--- src/rtl/tile_draw_sequencer_pkg.sv ---
// Shared types and constants for the tile board redraw sequencer.
package tile_draw_sequencer_pkg;

  typedef enum logic [2:0] {
    S_IDLE  = 3'd0,
    S_SCAN  = 3'd1,
    S_CLEAR = 3'd2,
    S_DRAW  = 3'd3,
    S_DONE  = 3'd4
  } state_t;

  localparam int NUM_TILES       = 16;
  localparam int TILE_W          = 4;
  localparam int IDX_W           = 4;
  localparam int BOARD_W         = NUM_TILES * TILE_W;
  localparam int DEF_DRAW_CYCLES = 141;
  localparam int DEF_TILE_PITCH  = 30;
  localparam int DEF_BOARD_X0    = 20;
  localparam int DEF_BOARD_Y0    = 0;

endpackage

--- src/rtl/tile_origin_calc.sv ---
// Maps a row-major tile index on the 4x4 board to its pixel origin.
module tile_origin_calc
  import tile_draw_sequencer_pkg::*;
#(
  parameter int TILE_PITCH = DEF_TILE_PITCH,
  parameter int BOARD_X0   = DEF_BOARD_X0,
  parameter int BOARD_Y0   = DEF_BOARD_Y0
) (
  input  logic [IDX_W-1:0] idx,
  output logic [7:0]       tile_x,
  output logic [6:0]       tile_y
);

  localparam logic [7:0] PITCH_X = 8'(TILE_PITCH);
  localparam logic [7:0] ORIGIN_X = 8'(BOARD_X0);
  localparam logic [6:0] PITCH_Y = 7'(TILE_PITCH);
  localparam logic [6:0] ORIGIN_Y = 7'(BOARD_Y0);

  logic [7:0] col;
  logic [6:0] row;

  // Low two index bits select the column, high two the row.
  assign col    = {6'd0, idx[1:0]};
  assign row    = {5'd0, idx[3:2]};
  assign tile_x = ORIGIN_X + col * PITCH_X;
  assign tile_y = ORIGIN_Y + row * PITCH_Y;

endmodule

--- src/rtl/tile_draw_sequencer.sv ---
// Walks a latched 16-tile board, clearing and enabling one number drawer per non-blank tile.
module tile_draw_sequencer
  import tile_draw_sequencer_pkg::*;
#(
  parameter int DRAW_CYCLES = DEF_DRAW_CYCLES,
  parameter int TILE_PITCH  = DEF_TILE_PITCH,
  parameter int BOARD_X0    = DEF_BOARD_X0,
  parameter int BOARD_Y0    = DEF_BOARD_Y0
) (
  input  logic               clk,
  input  logic               resetn,
  input  logic               start,
  input  logic [BOARD_W-1:0] board,
  output logic [TILE_W-1:0]  drawer_sel,
  output logic               drawer_enable,
  output logic               drawer_resetn,
  output logic [7:0]         tile_x,
  output logic [6:0]         tile_y,
  output logic               plot,
  output logic               busy,
  output logic               done,
  output state_t             fsm_state
);

  localparam int CNT_W = (DRAW_CYCLES > 1) ? $clog2(DRAW_CYCLES) : 1;
  localparam logic [CNT_W-1:0] CNT_LAST = CNT_W'(DRAW_CYCLES - 1);
  localparam logic [IDX_W-1:0] IDX_LAST = IDX_W'(NUM_TILES - 1);

  state_t             state;
  logic [IDX_W-1:0]   idx;
  logic [CNT_W-1:0]   cnt;
  logic [BOARD_W-1:0] board_q;
  logic [TILE_W-1:0]  cur_tile;

  assign cur_tile  = board_q[{idx, 2'b00} +: TILE_W];
  assign fsm_state = state;

  tile_origin_calc #(
    .TILE_PITCH (TILE_PITCH),
    .BOARD_X0   (BOARD_X0),
    .BOARD_Y0   (BOARD_Y0)
  ) u_origin (
    .idx    (idx),
    .tile_x (tile_x),
    .tile_y (tile_y)
  );

  // start is a level request honoured only in IDLE; busy covers SCAN..DONE,
  // and done pulses for the single DONE cycle. Outputs are registered with
  // the transition into the state they belong to.
  always_ff @(posedge clk) begin
    if (!resetn) begin
      state         <= S_IDLE;
      idx           <= '0;
      cnt           <= '0;
      board_q       <= '0;
      drawer_sel    <= '0;
      drawer_enable <= 1'b0;
      plot          <= 1'b0;
      drawer_resetn <= 1'b0;
      busy          <= 1'b0;
      done          <= 1'b0;
    end else begin
      drawer_resetn <= 1'b1;
      drawer_enable <= 1'b0;
      plot          <= 1'b0;
      done          <= 1'b0;
      case (state)
        S_IDLE: begin
          if (start) begin
            board_q <= board;
            idx     <= '0;
            busy    <= 1'b1;
            state   <= S_SCAN;
          end
        end
        S_SCAN: begin
          if (cur_tile != '0) begin
            drawer_sel    <= cur_tile;
            drawer_resetn <= 1'b0;
            state         <= S_CLEAR;
          end else if (idx == IDX_LAST) begin
            done  <= 1'b1;
            state <= S_DONE;
          end else begin
            idx <= idx + 1'b1;
          end
        end
        S_CLEAR: begin
          cnt           <= '0;
          drawer_enable <= 1'b1;
          plot          <= 1'b1;
          state         <= S_DRAW;
        end
        S_DRAW: begin
          if (cnt == CNT_LAST) begin
            cnt <= '0;
            if (idx == IDX_LAST) begin
              done  <= 1'b1;
              state <= S_DONE;
            end else begin
              idx   <= idx + 1'b1;
              state <= S_SCAN;
            end
          end else begin
            cnt           <= cnt + 1'b1;
            drawer_enable <= 1'b1;
            plot          <= 1'b1;
          end
        end
        S_DONE: begin
          busy  <= 1'b0;
          state <= S_IDLE;
        end
        default: begin
          busy  <= 1'b0;
          state <= S_IDLE;
        end
      endcase
    end
  end

endmodule

--- config.mk ---
export PLATFORM = asap7
export DESIGN_NAME = tile_draw_sequencer
export DESIGN_NICKNAME = d
export VERILOG_FILES = /design/src/rtl/tile_draw_sequencer_pkg.sv /design/src/rtl/tile_origin_calc.sv /design/src/rtl/tile_draw_sequencer.sv
export SDC_FILE = /design/constraint.sdc
export NUM_CORES = 1
export LEC_CHECK = 0
export ABC_AREA = 1
export BUFFER_PORTS_ARGS = -buffer_cell BUFx3_ASAP7_75t_R
export CAP_MARGIN = 20
export CELL_PAD_IN_SITES_DETAIL_PLACEMENT = 1
export CELL_PAD_IN_SITES_GLOBAL_PLACEMENT = 1
export CORE_MARGIN = 1.5
export CORE_UTILIZATION = 48
export CORNER = BC
export CTS_CLUSTER_DIAMETER = 40
export DETAILED_ROUTE_END_ITERATION = 8
export GPL_ROUTABILITY_DRIVEN = 0
export PLACE_DENSITY_LB_ADDON = 0.08
export SYNTH_ARGS = -nofsm -noshare
export SYNTH_HDL_FRONTEND = slang
export SYNTH_HIERARCHICAL = 1
export SYNTH_MINIMUM_KEEP_SIZE = 0
export SYNTH_SLANG_ARGS = --single-unit
--- constraint.sdc ---
# times in ps, capacitances in fF
create_clock -name clk -period 500 [get_ports clk]
set_input_delay 25 -clock clk [delete_from_list [all_inputs] [get_ports clk]]
set_output_delay 25 -clock clk [all_outputs]
set_load 1 [all_outputs]
--- asap7_excerpts/config.mk ---
# From asap7/config.mk (excerpt)
# A value set with ?= is a default, which the design's own settings replace.
export DONT_USE_CELLS          = *x1p*_ASAP7* *xp*_ASAP7*
export DONT_USE_CELLS          += SDF* ICG*
export IO_PLACER_H             ?= M4
export IO_PLACER_V             ?= M5
export MIN_ROUTING_LAYER       ?= M2
export MIN_CLK_ROUTING_LAYER   ?= M4
export MAX_ROUTING_LAYER       ?= M7
--- asap7_excerpts/tech.lef ---
# From asap7/lef/asap7_tech_1x_201209.lef (excerpt)
LAYER M1
  TYPE ROUTING ;
  DIRECTION VERTICAL ;
  PITCH 0.036 ;
  WIDTH 0.018 ;
END M1
LAYER M2
  TYPE ROUTING ;
  DIRECTION HORIZONTAL ;
  WIDTH 0.018 ;
  PITCH 0.045 0.036 ;
END M2
LAYER M3
  TYPE ROUTING ;
  DIRECTION VERTICAL ;
  PITCH 0.036 ;
  WIDTH 0.018 ;
END M3
LAYER M4
  TYPE ROUTING ;
  DIRECTION HORIZONTAL ;
  PITCH 0.048 ;
  WIDTH 0.024 ;
END M4
LAYER M5
  TYPE ROUTING ;
  DIRECTION VERTICAL ;
  PITCH 0.048 ;
  WIDTH 0.024 ;
END M5
LAYER M6
  TYPE ROUTING ;
  DIRECTION HORIZONTAL ;
  PITCH 0.064 ;
  WIDTH 0.032 ;
END M6
LAYER M7
  TYPE ROUTING ;
  DIRECTION VERTICAL ;
  PITCH 0.064 ;
  WIDTH 0.032 ;
  TYPE ROUTING ;
  DIRECTION VERTICAL ;
END M7
# From asap7/lef/asap7sc7p5t_28_R_1x_220121a.lef (excerpt)
SITE asap7sc7p5t
  CLASS CORE ;
  SIZE 0.054 BY 0.270 ;
END asap7sc7p5t
--- asap7_excerpts/setRC.tcl ---
# From asap7/setRC.tcl (excerpt)
# Resistance in kohm and capacitance in fF, per um of wire. Final timing uses extracted values instead.
set_layer_rc -layer M2 -resistance 4.62311E-02 -capacitance 1.84542E-01
set_layer_rc -layer M3 -resistance 3.63251E-02 -capacitance 1.53955E-01
set_layer_rc -layer M4 -resistance 2.03083E-02 -capacitance 1.89434E-01
set_layer_rc -layer M5 -resistance 1.93005E-02 -capacitance 1.71593E-01
set_layer_rc -layer M6 -resistance 1.18619E-02 -capacitance 1.76146E-01
set_layer_rc -layer M7 -resistance 1.25311E-02 -capacitance 1.47030E-01
set_wire_rc -signal -resistance 3.23151E-02 -capacitance 1.73323E-01
set_wire_rc -clock -resistance 5.13971E-02 -capacitance 1.44549E-01
--- asap7_excerpts/cells.lib ---
/* Parts of the Liberty data used for synthesis and timing (excerpt, values as in the source). It
   holds, for a selection of cell families, the type with the most instances after synthesis of run
   1. It also covers part of the worst setup path after synthesis of run 1. Delay tables are given
   for some arcs of that path. Of an arc's conditions, only those that set its delay on the path are
   kept. All files have the units and conditions of the first. Other cells, attributes and tables
   are omitted. */
/* asap7/lib/NLDM/asap7sc7p5t_AO_RVT_FF_nldm_211120.lib.gz */
library (asap7sc7p5t_AO_RVT_FF_nldm_211120) {
  delay_model : table_lookup;
  capacitive_load_unit (1,ff);
  leakage_power_unit : "1pW";
  time_unit : "1ps";
  voltage_unit : "1V";
  input_threshold_pct_fall : 50;
  input_threshold_pct_rise : 50;
  nom_temperature : 0;
  nom_voltage : 0.77;
  output_threshold_pct_fall : 50;
  output_threshold_pct_rise : 50;
  slew_lower_threshold_pct_fall : 10;
  slew_lower_threshold_pct_rise : 10;
  slew_upper_threshold_pct_fall : 90;
  slew_upper_threshold_pct_rise : 90;
  operating_conditions (PVT_0P77V_0C) {
    process : 1;
    temperature : 0;
    voltage : 0.77;
  }
  lu_table_template (delay_template_7x7_x1) {
    variable_1 : input_net_transition;
    variable_2 : total_output_net_capacitance;
  }
  cell (AOI211x1_ASAP7_75t_R) {
    area : 0.17496;
    pin (Y) {
      direction : output;
      function : "(!A1 * !B * !C) + (!A2 * !B * !C)";
      max_capacitance : 46.08;
      timing () {
        related_pin : "B";
        timing_sense : negative_unate;
        timing_type : combinational;
        when : "(!A1 * A2 * !C)";
        cell_rise (delay_template_7x7_x1) {
          index_1 ("5, 10, 20, 40, 80, 160, 320");
          index_2 ("0.72, 1.44, 2.88, 5.76, 11.52, 23.04, 46.08");
          values ( \
            "9.34377, 12.1395, 17.6404, 28.5354, 50.2681, 93.6737, 180.503", \
            "10.4852, 13.2972, 18.8207, 29.7336, 51.4898, 94.9293, 181.749", \
            "12.3582, 15.5187, 21.1629, 32.1186, 53.8118, 97.3441, 184.162", \
            "15.0348, 18.7888, 25.3818, 36.9332, 58.7543, 102.183, 188.991", \
            "18.7279, 23.4425, 31.3286, 45.1184, 68.4211, 111.756, 198.486", \
            "24.017, 29.9978, 40.1711, 57.068, 84.7081, 131.072, 218.229", \
            "31.5209, 39.2544, 52.1239, 73.6015, 108.132, 162.845, 256.548" \
          );
        }
      }
    }
    pin (A1) {
      direction : input;
      capacitance : 0.91577;
    }
    pin (A2) {
      direction : input;
      capacitance : 0.997;
    }
    pin (B) {
      direction : input;
      capacitance : 0.975073;
    }
    pin (C) {
      direction : input;
      capacitance : 1.05968;
    }
  }
}
/* asap7/lib/NLDM/asap7sc7p5t_INVBUF_RVT_FF_nldm_220122.lib.gz */
library (asap7sc7p5t_INVBUF_RVT_FF_nldm_211120) {
  cell (INVx1_ASAP7_75t_R) {
    area : 0.04374;
    leakage_power () {
      value : 32.6162;
    }
    pin (Y) {
      direction : output;
      function : "!A";
      max_capacitance : 46.08;
    }
    pin (A) {
      direction : input;
      capacitance : 0.683716;
    }
  }
}
/* asap7/lib/NLDM/asap7sc7p5t_OA_RVT_FF_nldm_211120.lib.gz */
library (asap7sc7p5t_OA_RVT_FF_nldm_211120) {
  lu_table_template (delay_template_7x7_x1) {
    variable_1 : input_net_transition;
    variable_2 : total_output_net_capacitance;
  }
  cell (OA211x2_ASAP7_75t_R) {
    area : 0.11664;
    leakage_power () {
      value : 109.87;
    }
    pin (Y) {
      direction : output;
      function : "(A1 * B * C) + (A2 * B * C)";
      max_capacitance : 92.16;
    }
    pin (A1) {
      direction : input;
      capacitance : 0.541166;
    }
    pin (A2) {
      direction : input;
      capacitance : 0.570419;
    }
    pin (B) {
      direction : input;
      capacitance : 0.437017;
    }
    pin (C) {
      direction : input;
      capacitance : 0.447261;
    }
  }
  cell (OAI21x1_ASAP7_75t_R) {
    area : 0.11664;
    pin (Y) {
      direction : output;
      function : "(!A1 * !A2) + (!B)";
      max_capacitance : 46.08;
      timing () {
        related_pin : "A2";
        timing_sense : negative_unate;
        timing_type : combinational;
        cell_fall (delay_template_7x7_x1) {
          index_1 ("5, 10, 20, 40, 80, 160, 320");
          index_2 ("0.72, 1.44, 2.88, 5.76, 11.52, 23.04, 46.08");
          values ( \
            "6.1407, 7.62529, 10.5357, 16.291, 27.7669, 50.6991, 96.5487", \
            "7.03989, 8.62288, 11.5487, 17.3292, 28.7951, 51.7664, 97.5718", \
            "8.36556, 10.1542, 13.3661, 19.3591, 30.8321, 53.7934, 99.5353", \
            "10.1684, 12.3779, 16.1787, 22.8269, 34.9538, 57.8568, 103.512", \
            "12.2802, 15.118, 19.957, 28.0669, 41.8763, 65.9036, 111.606", \
            "14.4928, 18.3007, 24.6923, 35.2034, 52.0272, 79.6169, 127.832", \
            "16.2646, 21.3055, 29.7408, 43.5864, 65.4117, 99.0525, 155.253" \
          );
        }
      }
    }
    pin (A1) {
      direction : input;
      capacitance : 1.23921;
    }
    pin (A2) {
      direction : input;
      capacitance : 1.07892;
    }
    pin (B) {
      direction : input;
      capacitance : 1.37889;
    }
  }
}
/* asap7/lib/NLDM/asap7sc7p5t_SIMPLE_RVT_FF_nldm_211120.lib.gz */
library (asap7sc7p5t_SIMPLE_RVT_FF_nldm_250407) {
  lu_table_template (delay_template_7x7) {
    variable_1 : input_net_transition;
    variable_2 : total_output_net_capacitance;
  }
  cell (NAND2x1_ASAP7_75t_R) {
    area : 0.08748;
    cell_leakage_power : 73.0228;
    leakage_power () {
      value : 73.0228;
    }
    pin (Y) {
      direction : output;
      function : "(!A) + (!B)";
      max_capacitance : 46.08;
    }
    pin (A) {
      direction : input;
      capacitance : 1.07898;
    }
    pin (B) {
      direction : input;
      capacitance : 1.08055;
    }
  }
  cell (NOR2x1_ASAP7_75t_R) {
    area : 0.08748;
    pin (Y) {
      direction : output;
      function : "(!A * !B)";
      max_capacitance : 46.08;
      timing () {
        related_pin : "B";
        timing_sense : negative_unate;
        timing_type : combinational;
        cell_rise (delay_template_7x7) {
          index_1 ("5, 10, 20, 40, 80, 160, 320");
          index_2 ("0.72, 1.44, 2.88, 5.76, 11.52, 23.04, 46.08");
          values ( \
            "5.97304, 7.93538, 11.7201, 19.1487, 33.8854, 63.3077, 122.093", \
            "7.35075, 9.4301, 13.2457, 20.7021, 35.4657, 64.9064, 123.721", \
            "9.11875, 11.9025, 16.3684, 23.8618, 38.6546, 68.128, 126.977", \
            "11.4874, 15.1058, 20.9371, 30.0901, 45.1159, 74.5354, 133.43", \
            "14.5919, 19.3293, 27.0275, 39.0425, 57.5385, 87.6138, 146.398", \
            "18.7822, 24.9336, 34.8863, 50.7146, 75.1764, 112.421, 172.605", \
            "24.3169, 32.3296, 45.2711, 65.9873, 98.0907, 147.468, 222.148" \
          );
        }
      }
    }
    pin (A) {
      direction : input;
      capacitance : 1.08944;
    }
    pin (B) {
      direction : input;
      capacitance : 1.10419;
    }
  }
}
/* asap7/lib/NLDM/asap7sc7p5t_SEQ_RVT_FF_nldm_220123.lib */
library (asap7sc7p5t_SEQ_RVT_FF_nldm_220123) {
  cell (DFFHQNx1_ASAP7_75t_R) {
    area : 0.2916;
    leakage_power () {
      value : 150.698;
    }
    pin (QN) {
      direction : output;
      function : "IQN";
      max_capacitance : 46.08;
    }
    pin (CLK) {
      direction : input;
      capacitance : 0.52201;
    }
    pin (D) {
      direction : input;
      capacitance : 0.62135;
    }
    ff (IQN,IQNN) {
      clocked_on : "CLK";
      next_state : "!D";
    }
  }
}
# ---- Word-level counts from Yosys, hierarchy flattened
# Cells that the tools add are included.
dict set report classes {
  bitwise 1
  multipliers 2
  n_eq_ne 9
  shift 1
  reduce_logical 10
  addsub 3
  n_mux 23
}
# cell n
set op_table {}
lappend op_table {{indexed part select 64 x 7 -> 4 bit} 1}
lappend op_table {{2-to-1 mux 4 bit} 4}
lappend op_table {{case mux 8 bit (2 select lines)} 1}
lappend op_table {{2-to-1 mux 3 bit} 5}
lappend op_table {{multiplier 2 x 4 -> 6 bit (second input constant)} 2}
lappend op_table {{case mux 3 bit (4 select lines)} 1}
lappend op_table {{case mux 4 bit (3 select lines)} 1}
lappend op_table {{adder 5 x 8 -> 8 bit (first input constant)} 1}
lappend op_table {{adder 8 x 1 -> 8 bit (second input constant)} 1}
lappend op_table {{equality test 8 bit (second input constant)} 1}
lappend op_table {{2-to-1 mux 8 bit} 1}
lappend op_table {{2-to-1 mux 1 bit} 7}
lappend op_table {{equality test 3 x 2 -> 1 bit (second input constant)} 2}
lappend op_table {{inequality test 2 bit (second input constant)} 3}
lappend op_table {{case mux 1 bit (2 select lines)} 3}
lappend op_table {{AND reduction 2 bit} 3}
lappend op_table {{adder 4 x 1 -> 4 bit (second input constant)} 1}
lappend op_table {{equality test 4 bit (second input constant)} 1}
lappend op_table {{AND reduction 4 bit} 1}
lappend op_table {{nonzero test 4 bit} 1}
lappend op_table {{equality test 3 x 1 -> 1 bit (second input constant)} 1}
lappend op_table {{logical NOT 3 bit} 1}
lappend op_table {{inequality test 3 bit (second input constant)} 1}
lappend op_table {{AND reduction 3 bit} 1}
lappend op_table {{4 further kinds} 4}
dict set report word_totals {
  out_inout_bits 27
  inputBits 67
  wordCells 58
  ff_bits 87
}

# ---- Logic depth before layout (Yosys ltp)
# Gate-level depths: netlist of run 1.
dict set report logic_depth {
  depth_word 4
  ltp_mapped 13
  mapped_depth_nobuf 12
}

# ---- Modules after synthesis
# The synthesis of run 1 kept the hierarchy.
# module seq_area_each_um2 cells_per_inst area_per_inst_um2 n_inst
set by_module_without_submodules {}
lappend by_module_without_submodules {tile_draw_sequencer 25.369 542 67.447 1}
lappend by_module_without_submodules {tile_origin_calc 0.000 17 1.516 1}

# ---- Least setup slack after synthesis of run 1
# OpenSTA, ideal clock, no wires.
dict set report synth_path {
  path_kind {flip-flop to flip-flop}
  start {reg idx[0]}
  end {reg state[1], in the netlist fsm_state[1]}
  required_time_ps 484.9
  synth_period_minus_slack_ps 237.1
  setup_slack_ps 262.9
  path_buffers 2
  setup_ps 15.1
  t_arrival_ps 222.1
  path_stages_with_launch 12
  cell_sequence {DFFHQNx1 -> BUFx6f -> BUFx6f -> AND2x2 -> AOI211x1 -> OAI21x1 -> NOR2x1 -> NOR2x1 -> NAND2x1 -> OAI21x1 -> NAND2x1 -> OA21x2}
}
dict set report synth_via {
  elab_chain_cells 4
  elab_cells_between_ends 7
  classes_between {2 x eq/ne; 1 x shift; 2 x mux; 2 x reduce/logical}
}
# item line_no
set synth_rtl {}
lappend synth_rtl {{start: declaration} tile_draw_sequencer.sv:30} ;# logic [IDX_W-1:0] idx;
lappend synth_rtl {{start signal: assignment} tile_draw_sequencer.sv:86} ;# idx <= idx + 1'b1;
lappend synth_rtl {{start signal: assignment} tile_draw_sequencer.sv:102} ;# idx <= idx + 1'b1;
lappend synth_rtl {{indexed part select 64 x 7 -> 4 bit} tile_draw_sequencer.sv:35} ;# assign cur_tile = board_q[{idx, 2'b00} +: TILE_W];
lappend synth_rtl {{nonzero test 4 bit} tile_draw_sequencer.sv:78} ;# if (cur_tile != '0) begin
lappend synth_rtl {{2-to-1 mux 3 bit / inequality test 3 bit (equally long branches)} -}
lappend synth_rtl {{case mux 3 bit (4 select lines) / AND reduction 3 bit (equally long branches)} -}
lappend synth_rtl {{end signal: assignment} tile_draw_sequencer.sv:74} ;# state <= S_SCAN;
lappend synth_rtl {{end signal: assignment} tile_draw_sequencer.sv:81} ;# state <= S_CLEAR;
lappend synth_rtl {{end signal: assignment} tile_draw_sequencer.sv:84} ;# state <= S_DONE;
lappend synth_rtl {{end: declaration} tile_draw_sequencer.sv:29} ;# state_t state;
# Several ways; a longest one is shown, not always the timed one.
# A chain may end at the register's enable or synchronous reset.

# ---- Final worst setup path of run 1
dict set report layout_path {
  start {reg idx[1]}
  end {reg drawer_sel[0]}
}
dict set report layout_via {
  elab_chain_cells 3
}
# item line_no
set layout_rtl {}
lappend layout_rtl {{indexed part select 64 x 7 -> 4 bit *} tile_draw_sequencer.sv:35}
lappend layout_rtl {{nonzero test 4 bit} tile_draw_sequencer.sv:78}
lappend layout_rtl {{AND reduction 2 bit (no line)} -}
lappend layout_rtl {{end signal: assignment} tile_draw_sequencer.sv:79} ;# drawer_sel <= cur_tile;
lappend layout_rtl {{end: declaration} tile_draw_sequencer.sv:14} ;# output logic [TILE_W-1:0] drawer_sel,
# Mark *: on every way between the ends. The rest lies on a longest branch, timed or not.

# ---- Use of the excerpt's cells after synthesis of run 1
# cell n area_um2
set synth_cell_usage {}
lappend synth_cell_usage {NAND2x1 102 8.923}
lappend synth_cell_usage {DFFHQNx1 87 25.369}
lappend synth_cell_usage {INVx1 69 3.018}
lappend synth_cell_usage {OA211x2 67 7.815}
lappend synth_cell_usage {NOR2x1 42 3.674}
lappend synth_cell_usage {OAI21x1 30 3.499}
lappend synth_cell_usage {AOI211x1 2 0.350}
lappend synth_cell_usage {{other types (27)} 160 16.315}
lappend synth_cell_usage {total 559 68.963}

# ---- Worst setup path after synthesis of run 1, arc by arc
# OpenSTA, ideal clock, no wires.
dict set report synth_launch {
  path_kind {flip-flop to flip-flop}
  launch_clock_arrival_ps 0.0
}
# cell pins edges input_transition_ps output_load_fF cell_delay_ps out_arrival_ps
set synth_arcs {}
lappend synth_arcs {DFFHQNx1 {CLK -> QN} {rise -> fall} 0.0 5.07 46.8 46.8}
lappend synth_arcs {BUFx6f {A -> Y} {fall -> fall} 35.0 7.72 22.4 69.2}
lappend synth_arcs {BUFx6f {A -> Y} {fall -> fall} 10.9 10.15 17.4 86.6}
lappend synth_arcs {AND2x2 {A -> Y} {fall -> fall} 12.1 0.98 16.4 103.0}
lappend synth_arcs {AOI211x1 {B -> Y} {fall -> rise} 6.3 1.08 11.0 114.0}
lappend synth_arcs {OAI21x1 {A2 -> Y} {rise -> fall} 19.6 2.18 11.7 125.8}
lappend synth_arcs {NOR2x1 {B -> Y} {fall -> rise} 20.3 1.05 10.4 136.2}
lappend synth_arcs {NOR2x1 {A -> Y} {rise -> fall} 13.5 1.08 10.3 146.5}
lappend synth_arcs {NAND2x1 {B -> Y} {fall -> rise} 11.3 2.51 13.3 159.7}
lappend synth_arcs {OAI21x1 {A2 -> Y} {rise -> fall} 21.9 11.08 30.4 190.1}
lappend synth_arcs {NAND2x1 {B -> Y} {fall -> rise} 54.2 0.61 14.4 204.6}
lappend synth_arcs {OA21x2 {A1 -> Y} {rise -> rise} 16.0 0.62 17.5 222.1}
dict set report synth_path_end {
  t_arrival_ps 222.1
  required_time_ps 484.9
  setup_slack_ps 262.9
}

==> results.yml, run 1 <==
global_route:
  grt_max_degree: 81
  track_usage_pct: 8.70
  grt_pass1_wl_mm: 2.55
  grt_pass1_vias: 5084
  gr-total-overflow: 0
critical_path:
  reg2reg_depth: 9
  cp.arrival_ps: 377
  startpoint_type: "flip-flop"
  path_class: "reg2reg"
  cp-startpoint: "idx[1]"
  r2r_start: "idx[1]"
  endpoint_kind: "flip-flop"
  required_ps: 536
  worstPathMaxFanout: 13
worst_hold_path:
  hp-class: "in2reg"
  hold_depth: 4
  min_from: "start"
floorplan:
  start_util_pct: 49.8
  core_um2: 139
  ios: 94
  num_rows: 43
  die_y_um: 15.0
  dieWidth_um: 15.0
  fp.dieArea_um2: 225
run:
  drv_cap: 0
logic_synthesis:
  ys_ff_latch: 87
  synth.avg_cell_area_um2: 0.123
  async_reset_ff_share_pct: 0
  yosysMostFrequentCell: "NAND2x1"
  syn-cell-area_um2: 69.0
  synth_cells: 559
  yosysUniqueCellTypes: 34
  ys_seq_area_share_pct: 36.8
  synthTopCellsByArea: "DFFHQNx1 (37%), NAND2x1 (13%), OA211x2 (11%)"
  synth_ff_type: "DFFHQNx1"
  synth_top_area_share_pct: 36.8
  yosysTopAreaCell: "DFFHQNx1"
  yosys-top-cells-count: "NAND2x1 (102), DFFHQNx1 (87), INVx1 (69), OA211x2 (67), NOR2x1 (42)"
  yosys_warnings: 33
timing:
  worst_slew_pin_slew_ps: 153
  max_freq_mhz: 2930
  fin_worst_skew_ps: 2.73
  slew_headroom_pct: 52.3
  maxSlewViolCount: 0
  setup_tns_ps: 0
  post-route-min-period_ps: 342
  period_share_pct: 68.4
  hold_viol_final: 0
  finalSetupViolCount: 0
  rsz0062_at_grt: "false"
placement:
  port_buffers: 90
  hpwlAfterDp_mm: 1.10
  place_area_um2: 76.0
routing:
  antenna_left: 0
  drcViolationCount: 0
  drt_iter0_markers: 184
  dr.pass1.iters: 3
  viasPerCell: 6.54
  num_vias: 5073
  totalWireLength_mm: 1.57
  post_drt_wl_per_cell_um: 2.02
final_layout:
  drive_gt1_share_pct: 40.4
  finalInstanceArea_um2: 82.4
  register_area_um2: 25.4
  nFillCells: 1040
  antenna_cells: 0
  multi_input_comb_area_um2: 36.4
  nNetsFinal: 752
  syn_to_final_growth_pct: 19.5
run_status:
  status: "finished clean"
clock_network:
  cts_htree_levels: 3
  clk_pin_slew_ps: 20
  post-cts-setup-buffers: 0
  cts_root_buf: "BUFx4"
  clock_latency_ps: 48
  cts.sinks: 87
  cts_tree: "built"
  clock_path_buffers: 2
  numCtsBuffers: 9
power:
  vdd_drop_max_mv: 4.39
  power_density_nw_per_um2: 15500
  leakage_nw: 51.7
==> cells in the final DEF (no fill, tap or decap), drive strengths merged <==
master	instances
NAND3	4
OR2	9
OA21	7
INV	76
TIELO	3
AOI211	2
OAI22	3
BUF	171
DFFHQN	87
NOR3	4
OA211	67
AO21	11
AND3	14
NOR2	42
XOR2	2
NAND2	103
XNOR2	1
AND2	14
OR4	1
AO221	1
AOI21	33
AND4	4
OAI21	30
AO32	1
==> routing by layer <==
layer | wire [um] | track usage, %
M4 | 115 | 3.01
M3 | 751 | 16.9
M7 | 0 | 0
M5 | 77 | 3.61
M6 | 0 | 0
M2 | 625 | 18.9
==> per-stage QoR <==
stage	power [mW]	hold slack (ps)	cells	utilization, %	setup slack [ps]
floorplan	1.02	33.4	561	-	263
global placement	1.09	35.1	696	54.9	171
detailed placement	1.10	35.5	696	54.9	166
CTS	1.28	1.97	776	59.5	161
global route	1.32	2.04	776	59.5	145
finish	1.27	5.07	776	59.5	158
==> cell type report <==
cell class              count  area share, %
multi-input cells         353           44.2
flip-flops and latches     87           30.8
repair buffers            157           15.6
inverters                  74           4.12
well taps                  86           3.04
clock buffers              14           1.95
clock inverters             2          0.177
tie cells                   3          0.159
==> final timing paths <==
| check | endpoint | slack (ps) |
|---|---|---|
| worst max register to register | drawer_sel[0] | 158 |
| worst min-delay path | fsm_state[0] | 5 |
| worst min register to register | drawer_sel[0] | 35 |
| worst max-delay path | drawer_sel[0] | 158 |
==> report_power, final <==
part           internal, mW  leakage [nW]  switching (mW)  total (mW)
clock network        0.0796          1.37          0.0893       0.169
registers             0.420          14.1          0.0808       0.501
logic                 0.272          36.3           0.332       0.604
==> logic make-up after synthesis <==
group / after synthesis / synth area share [%]
AO/OA/AOI/OAI: 155 / 25.9
XOR/XNOR: 3 / 0.740
buffers and inverters: 118 / 10.4
flip-flops: 87 / 36.8
other: 1 / 0.0634
AND/OR/NAND/NOR: 195 / 26.0
==> what timing repair did <==
action                    in CTS  in global routing
resized for setup              0                  0
hold endpoints to repair      64                  0
hold buffers                  64                  0
==> flip-flops by register name (all words and copies together), names as in the netlist <==
name,count
done,1
fsm_state,3
board_q,64
idx,4
drawer_sel,4
plot,1
drawer_resetn,1
cnt,8
busy,1
==> critical path, cell delays in order (launching register included) <==
cell and delay, ps:
DFFHQNx1 92, NOR2x1 69, AND2x2 34, NOR3x1 11
NOR2x1 11, NOR2x1 15, NAND2x1 14, OAI21x1 41
NAND2x2 19, OAI22x1 11
Power figures use the tool's default switching activity.
==> run 2, diff against run 1 <==
Settings changed: CORE_UTILIZATION 48 to 40.
Clock period 500 ps to 310 ps, I/O delays scaled along.
==> results.yml, run 2 (same netlist as run 1, synthesis figures left out) <==
power:
  intPower_mw: 1.24
  power_density_nw_per_um2: 23400
  power_frac_clock_pct: 12.1
  p_seq_share_pct: 38.7
  leakage_nw: 55.3
  vdd_drop_max_mv: 5.50
  p_sw_mw: 0.817
  switching_share_pct: 39.8
  p_comb_share_pct: 49.2
timing:
  period_share_pct: 94.8
  setup_tns_ps: 0
  finalSetupViolCount: 0
  max_freq_mhz: 3400
  hold_ws_ps: 8.12
  maxSlewViolCount: 0
  worst_slack_ps: 16.2
  post-route-min-period_ps: 294
  fin_worst_skew_ps: 3.37
  rsz0062_at_grt: "false"
  slew_headroom_pct: 55.0
  worst_slew_pin_slew_ps: 144
  hold_viol_final: 0
floorplan:
  fp.dieArea_um2: 260
  start_util_pct: 40.7
  dieWidth_um: 16.1
  die_y_um: 16.1
  core_um2: 169
  num_rows: 48
  ios: 94
critical_path:
  endpoint_kind: "flip-flop"
  cp.arrival_ps: 328
  required_ps: 345
  reg2reg_depth: 10
  worstPathMaxFanout: 38
  startpoint_type: "flip-flop"
  path_class: "reg2reg"
final_layout:
  post-route-util_pct: 51.9
  largest_reg_flops: 64
  syn_to_final_growth_pct: 27.6
  antenna_cells: 0
  finalInstanceArea_um2: 88.0
  top_register: "board_q"
  drive_gt1_share_pct: 46.1
  reg_top3: "board_q x64, cnt x8"
  final_cell_mix: "BUFx2 (131), NAND2x1 (101), BUFx3 (99)"
  nNetsFinal: 825
  final_common_cell: "BUFx2"
clock_network:
  clock_path_buffers: 2
  cts_tree: "built"
  numCtsBuffers: 9
  cts_root_buf: "BUFx4"
  clock_latency_ps: 48
  cts_htree_levels: 3
  clk_pin_slew_ps: 20
  cts.sinks: 87
placement:
  dp_slack_ps: 20.9
  place_area_um2: 77.1
  port_buffers: 90
  hpwlAfterDp_mm: 1.11
global_route:
  gr-total-overflow: 0
  grt_pass1_vias: 5410
  grt_pass1_wl_mm: 2.67
  grt_max_degree: 81
  track_usage_pct: 7.84
routing:
  drt_iter0_markers: 118
  antenna_left: 0
  totalWireLength_mm: 1.62
  num_vias: 5277
  post_drt_wl_per_cell_um: 1.89
  drcViolationCount: 0
  viasPerCell: 6.15
  dr.pass1.iters: 3
worst_hold_path:
  hp-class: "in2reg"
  hold_depth: 4
run:
  drv_cap: 0
run_status:
  status: "finished clean"
## run 2: metrics by stage
stage / total power, mW / std cells
floorplan: 1.65 / 561
global placement: 1.78 / 714
detailed placement: 1.79 / 714
CTS: 2.07 / 858
global route: 2.14 / 858
finish: 2.06 / 858
## run 2: worst paths after layout
check	startpoint	endpoint	slack, ps
setup / recovery	idx[0]	drawer_sel[3]	16
hold reg to reg	drawer_sel[3]	drawer_sel[3]	36
hold / removal	board[40]	board_q[40]	8
setup reg to reg	idx[0]	drawer_sel[3]	16
## run 2: power groups by stage
stage	sequential, mW	combinational, mW	clock, mW
after floorplan	0.797	0.850	0
after global placement	0.816	0.969	0
after detailed placement	0.815	0.976	0
after CTS	0.798	1.02	0.253
after global routing	0.806	1.07	0.264
final	0.795	1.01	0.249
## run 2: metal layers
layer,global-route usage (%),wire length [um],part of all wire (%)
M3,15.8,799,49
M5,2.69,67,4.1
M7,0,0,0
M4,2.44,95,5.8
M2,17.1,661,41
M6,0,0,0
## run 2: final cells by class
cell class                 instances  area, um^2
multi-input combinational        353        36.4
inverter                          74        3.40
fill                            1228        81.4
timing repair buffer             230        18.4
sequential                        87        25.4
clock buffer                      12        1.30
tie                                3       0.131
tap                               96        2.80
clock inverter                     3       0.219
## run 2: worst max-delay path, cell delays in order, from the launching register on
cell and delay (ps):
DFFHQNx1 49, BUFx3 46, NAND2x1 38, OR2x2 22
AND3x4 19, NOR2x1 10, NOR2x1 10, NAND2x1 12
OAI21x1 39, NAND2x2 19, OAI22x1 12
## run 2: repair_timing
action,CTS,global route
resized for setup,0,0
hold endpoints to repair,65,0
hold buffers,129,0
endpoints found under the setup margin,0,0
setup buffers,0,0
==> run 3, diff against run 2 <==
Settings changed: CORE_MARGIN 1.5 to 1, RECOVER_POWER set to 25.
==> results.yml, run 3 (same netlist as run 1, synthesis figures left out) <==
timing:
  hold_viol_final: 0
  setup_tns_ps: 0
  period_share_pct: 91.5
  worst_slew_pin_slew_ps: 237
  slew_headroom_pct: 26.0
  fin_worst_skew_ps: 3.38
  rsz0062_at_grt: "false"
  post-route-min-period_ps: 284
  finalSetupViolCount: 0
  maxSlewViolCount: 0
  max_freq_mhz: 3530
critical_path:
  reg2reg_depth: 5
  crit_chain: "AND3x1, NAND2x1, BUFx3, NAND2x1, OA211x2"
  cpPeakStageDelay_ps: 95
  cp-startpoint: "fsm_state[2]"
  path_class: "reg2reg"
  crit_slowest_cell: "NAND2x1"
  path_common_cell: "NAND2x1"
  endpoint: "board_q[33]"
  r2r_slack_ps: 26
  r2r-end: "board_q[33]"
  endpoint_kind: "flip-flop"
  worstPathMaxFanout: 36
  required_ps: 358
  r2r_start: "fsm_state[2]"
  startpoint_type: "flip-flop"
  cp.arrival_ps: 332
final_layout:
  drive_gt1_share_pct: 46.1
  final_cell_mix: "BUFx2 (143), NAND2x1 (102), DFFHQNx1 (87), BUFx3 (87), INVx1 (69)"
  final_common_cell: "BUFx2"
  register_area_um2: 25.4
  antenna_cells: 0
  nFillCells: 1264
  largest_reg_flops: 64
  top_register: "board_q"
  nNetsFinal: 826
  multi_input_comb_area_um2: 36.3
  reg_top3: "board_q x64, cnt x8"
  syn_to_final_growth_pct: 28.3
clock_network:
  cts_tree: "built"
  cts.sinks: 87
  cts_resized: 0
  numCtsBuffers: 9
  clock_path_buffers: 2
  clk_pin_slew_ps: 20
  cts_root_buf: "BUFx4"
  clock_latency_ps: 49
  cts_htree_levels: 3
routing:
  highest_layer: "M5"
  antenna_left: 0
  drcViolationCount: 0
  wl_m3_um: 759
  viasPerCell: 6.22
  num_vias: 5350
  dr_wl_m4_um: 88
  wl_m2_um: 671
  post_drt_wl_per_cell_um: 1.85
  totalWireLength_mm: 1.59
  dr.pass1.iters: 2
  drt_iter0_markers: 97
power:
  power_density_nw_per_um2: 24100
  p_total_mw: 2.13
  leakage_nw: 55.7
  vdd_drop_max_mv: 5.32
floorplan:
  dieWidth_um: 15.1
  num_rows: 48
  start_util_pct: 40.7
  fp.dieArea_um2: 229
  ios: 94
  die_y_um: 15.1
  core_um2: 169
run:
  drv_cap: 0
global_route:
  gr-total-overflow: 0
  track_usage_pct: 8.90
  grt_pass1_wl_mm: 2.62
  grt_pass1_vias: 5548
  grt_max_degree: 81
placement:
  hpwlAfterDp_mm: 1.09
  port_buffers: 90
run_status:
  status: "finished clean"
worst_hold_path:
  hp-class: "in2reg"
[run 3: changes by cell type in the layout (fill, tap and decap cells not counted), sizes merged]
cell	previous run	this run
BUF	242	244
[run 3: layout make-up]
type	count	area share [%]
Tie cell	3	0.148
Sequential cell	87	28.7
Clock inverter	3	0.247
Multi-Input combinational cell	353	41.1
Inverter	74	3.84
Timing Repair Buffer	231	20.6
Clock buffer	13	2.24
Tap cell	96	3.16
[run 3: worst max-delay path: cells and delay by family (launching register included)]
| kind | cells | cell delay, ps |
|---|---|---|
| buffers and inverters | 1 | 48 |
| flip-flops | 1 | 52 |
| AO/OA/AOI/OAI | 1 | 26 |
| AND/OR/NAND/NOR | 3 | 131 |
[run 3: worst min-delay path by stage]
stage / from / end / slack (ps) / cells after the start
after detailed placement: drawer_sel[3] / drawer_sel[3] / 36 / 1
final: start / fsm_state[0] / 5 / 5
after global placement: drawer_sel[0] / drawer_sel[0] / 35 / 1
after global routing: board[32] / board_q[32] / 4 / 4
after floorplan: board[0] / board_q[0] / 27 / 1
after CTS: start / fsm_state[0] / 4 / 5
[run 3: per-stage QoR]
step	std cells	setup WS, ps	hold slack, ps	area, um^2	util [%]
floorplan	561	72.9	26.6	69.1	-
global placement	715	36.8	34.9	77.1	45.5
detailed placement	715	34.1	35.6	77.1	45.5
CTS	860	28.7	4.26	88.7	52.4
global route	860	10.3	3.99	88.5	52.3
finish	860	26.5	5.20	88.5	52.3
[run 3: power by group]
group | internal [mW] | leakage (nW) | switching (mW) | total [mW]
Sequential | 0.677 | 14.1 | 0.119 | 0.797
Combinational | 0.460 | 39.7 | 0.551 | 1.01
Clock | 0.172 | 1.88 | 0.155 | 0.327
[run 3: metal layers]
layer	up-vias	track usage, %
M1	2218	-
M7	-	0
M3	175	17.6
M4	64	2.55
M5	0	3.25
M6	0	0
M2	2893	20.0
[run 3: what timing repair did]
| item | 4_1_cts | 5_1_grt |
|---|---|---|
| hold buffers | 129 | 0 |
| setup buffers | 0 | 0 |
| hold endpoints to repair | 65 | 0 |
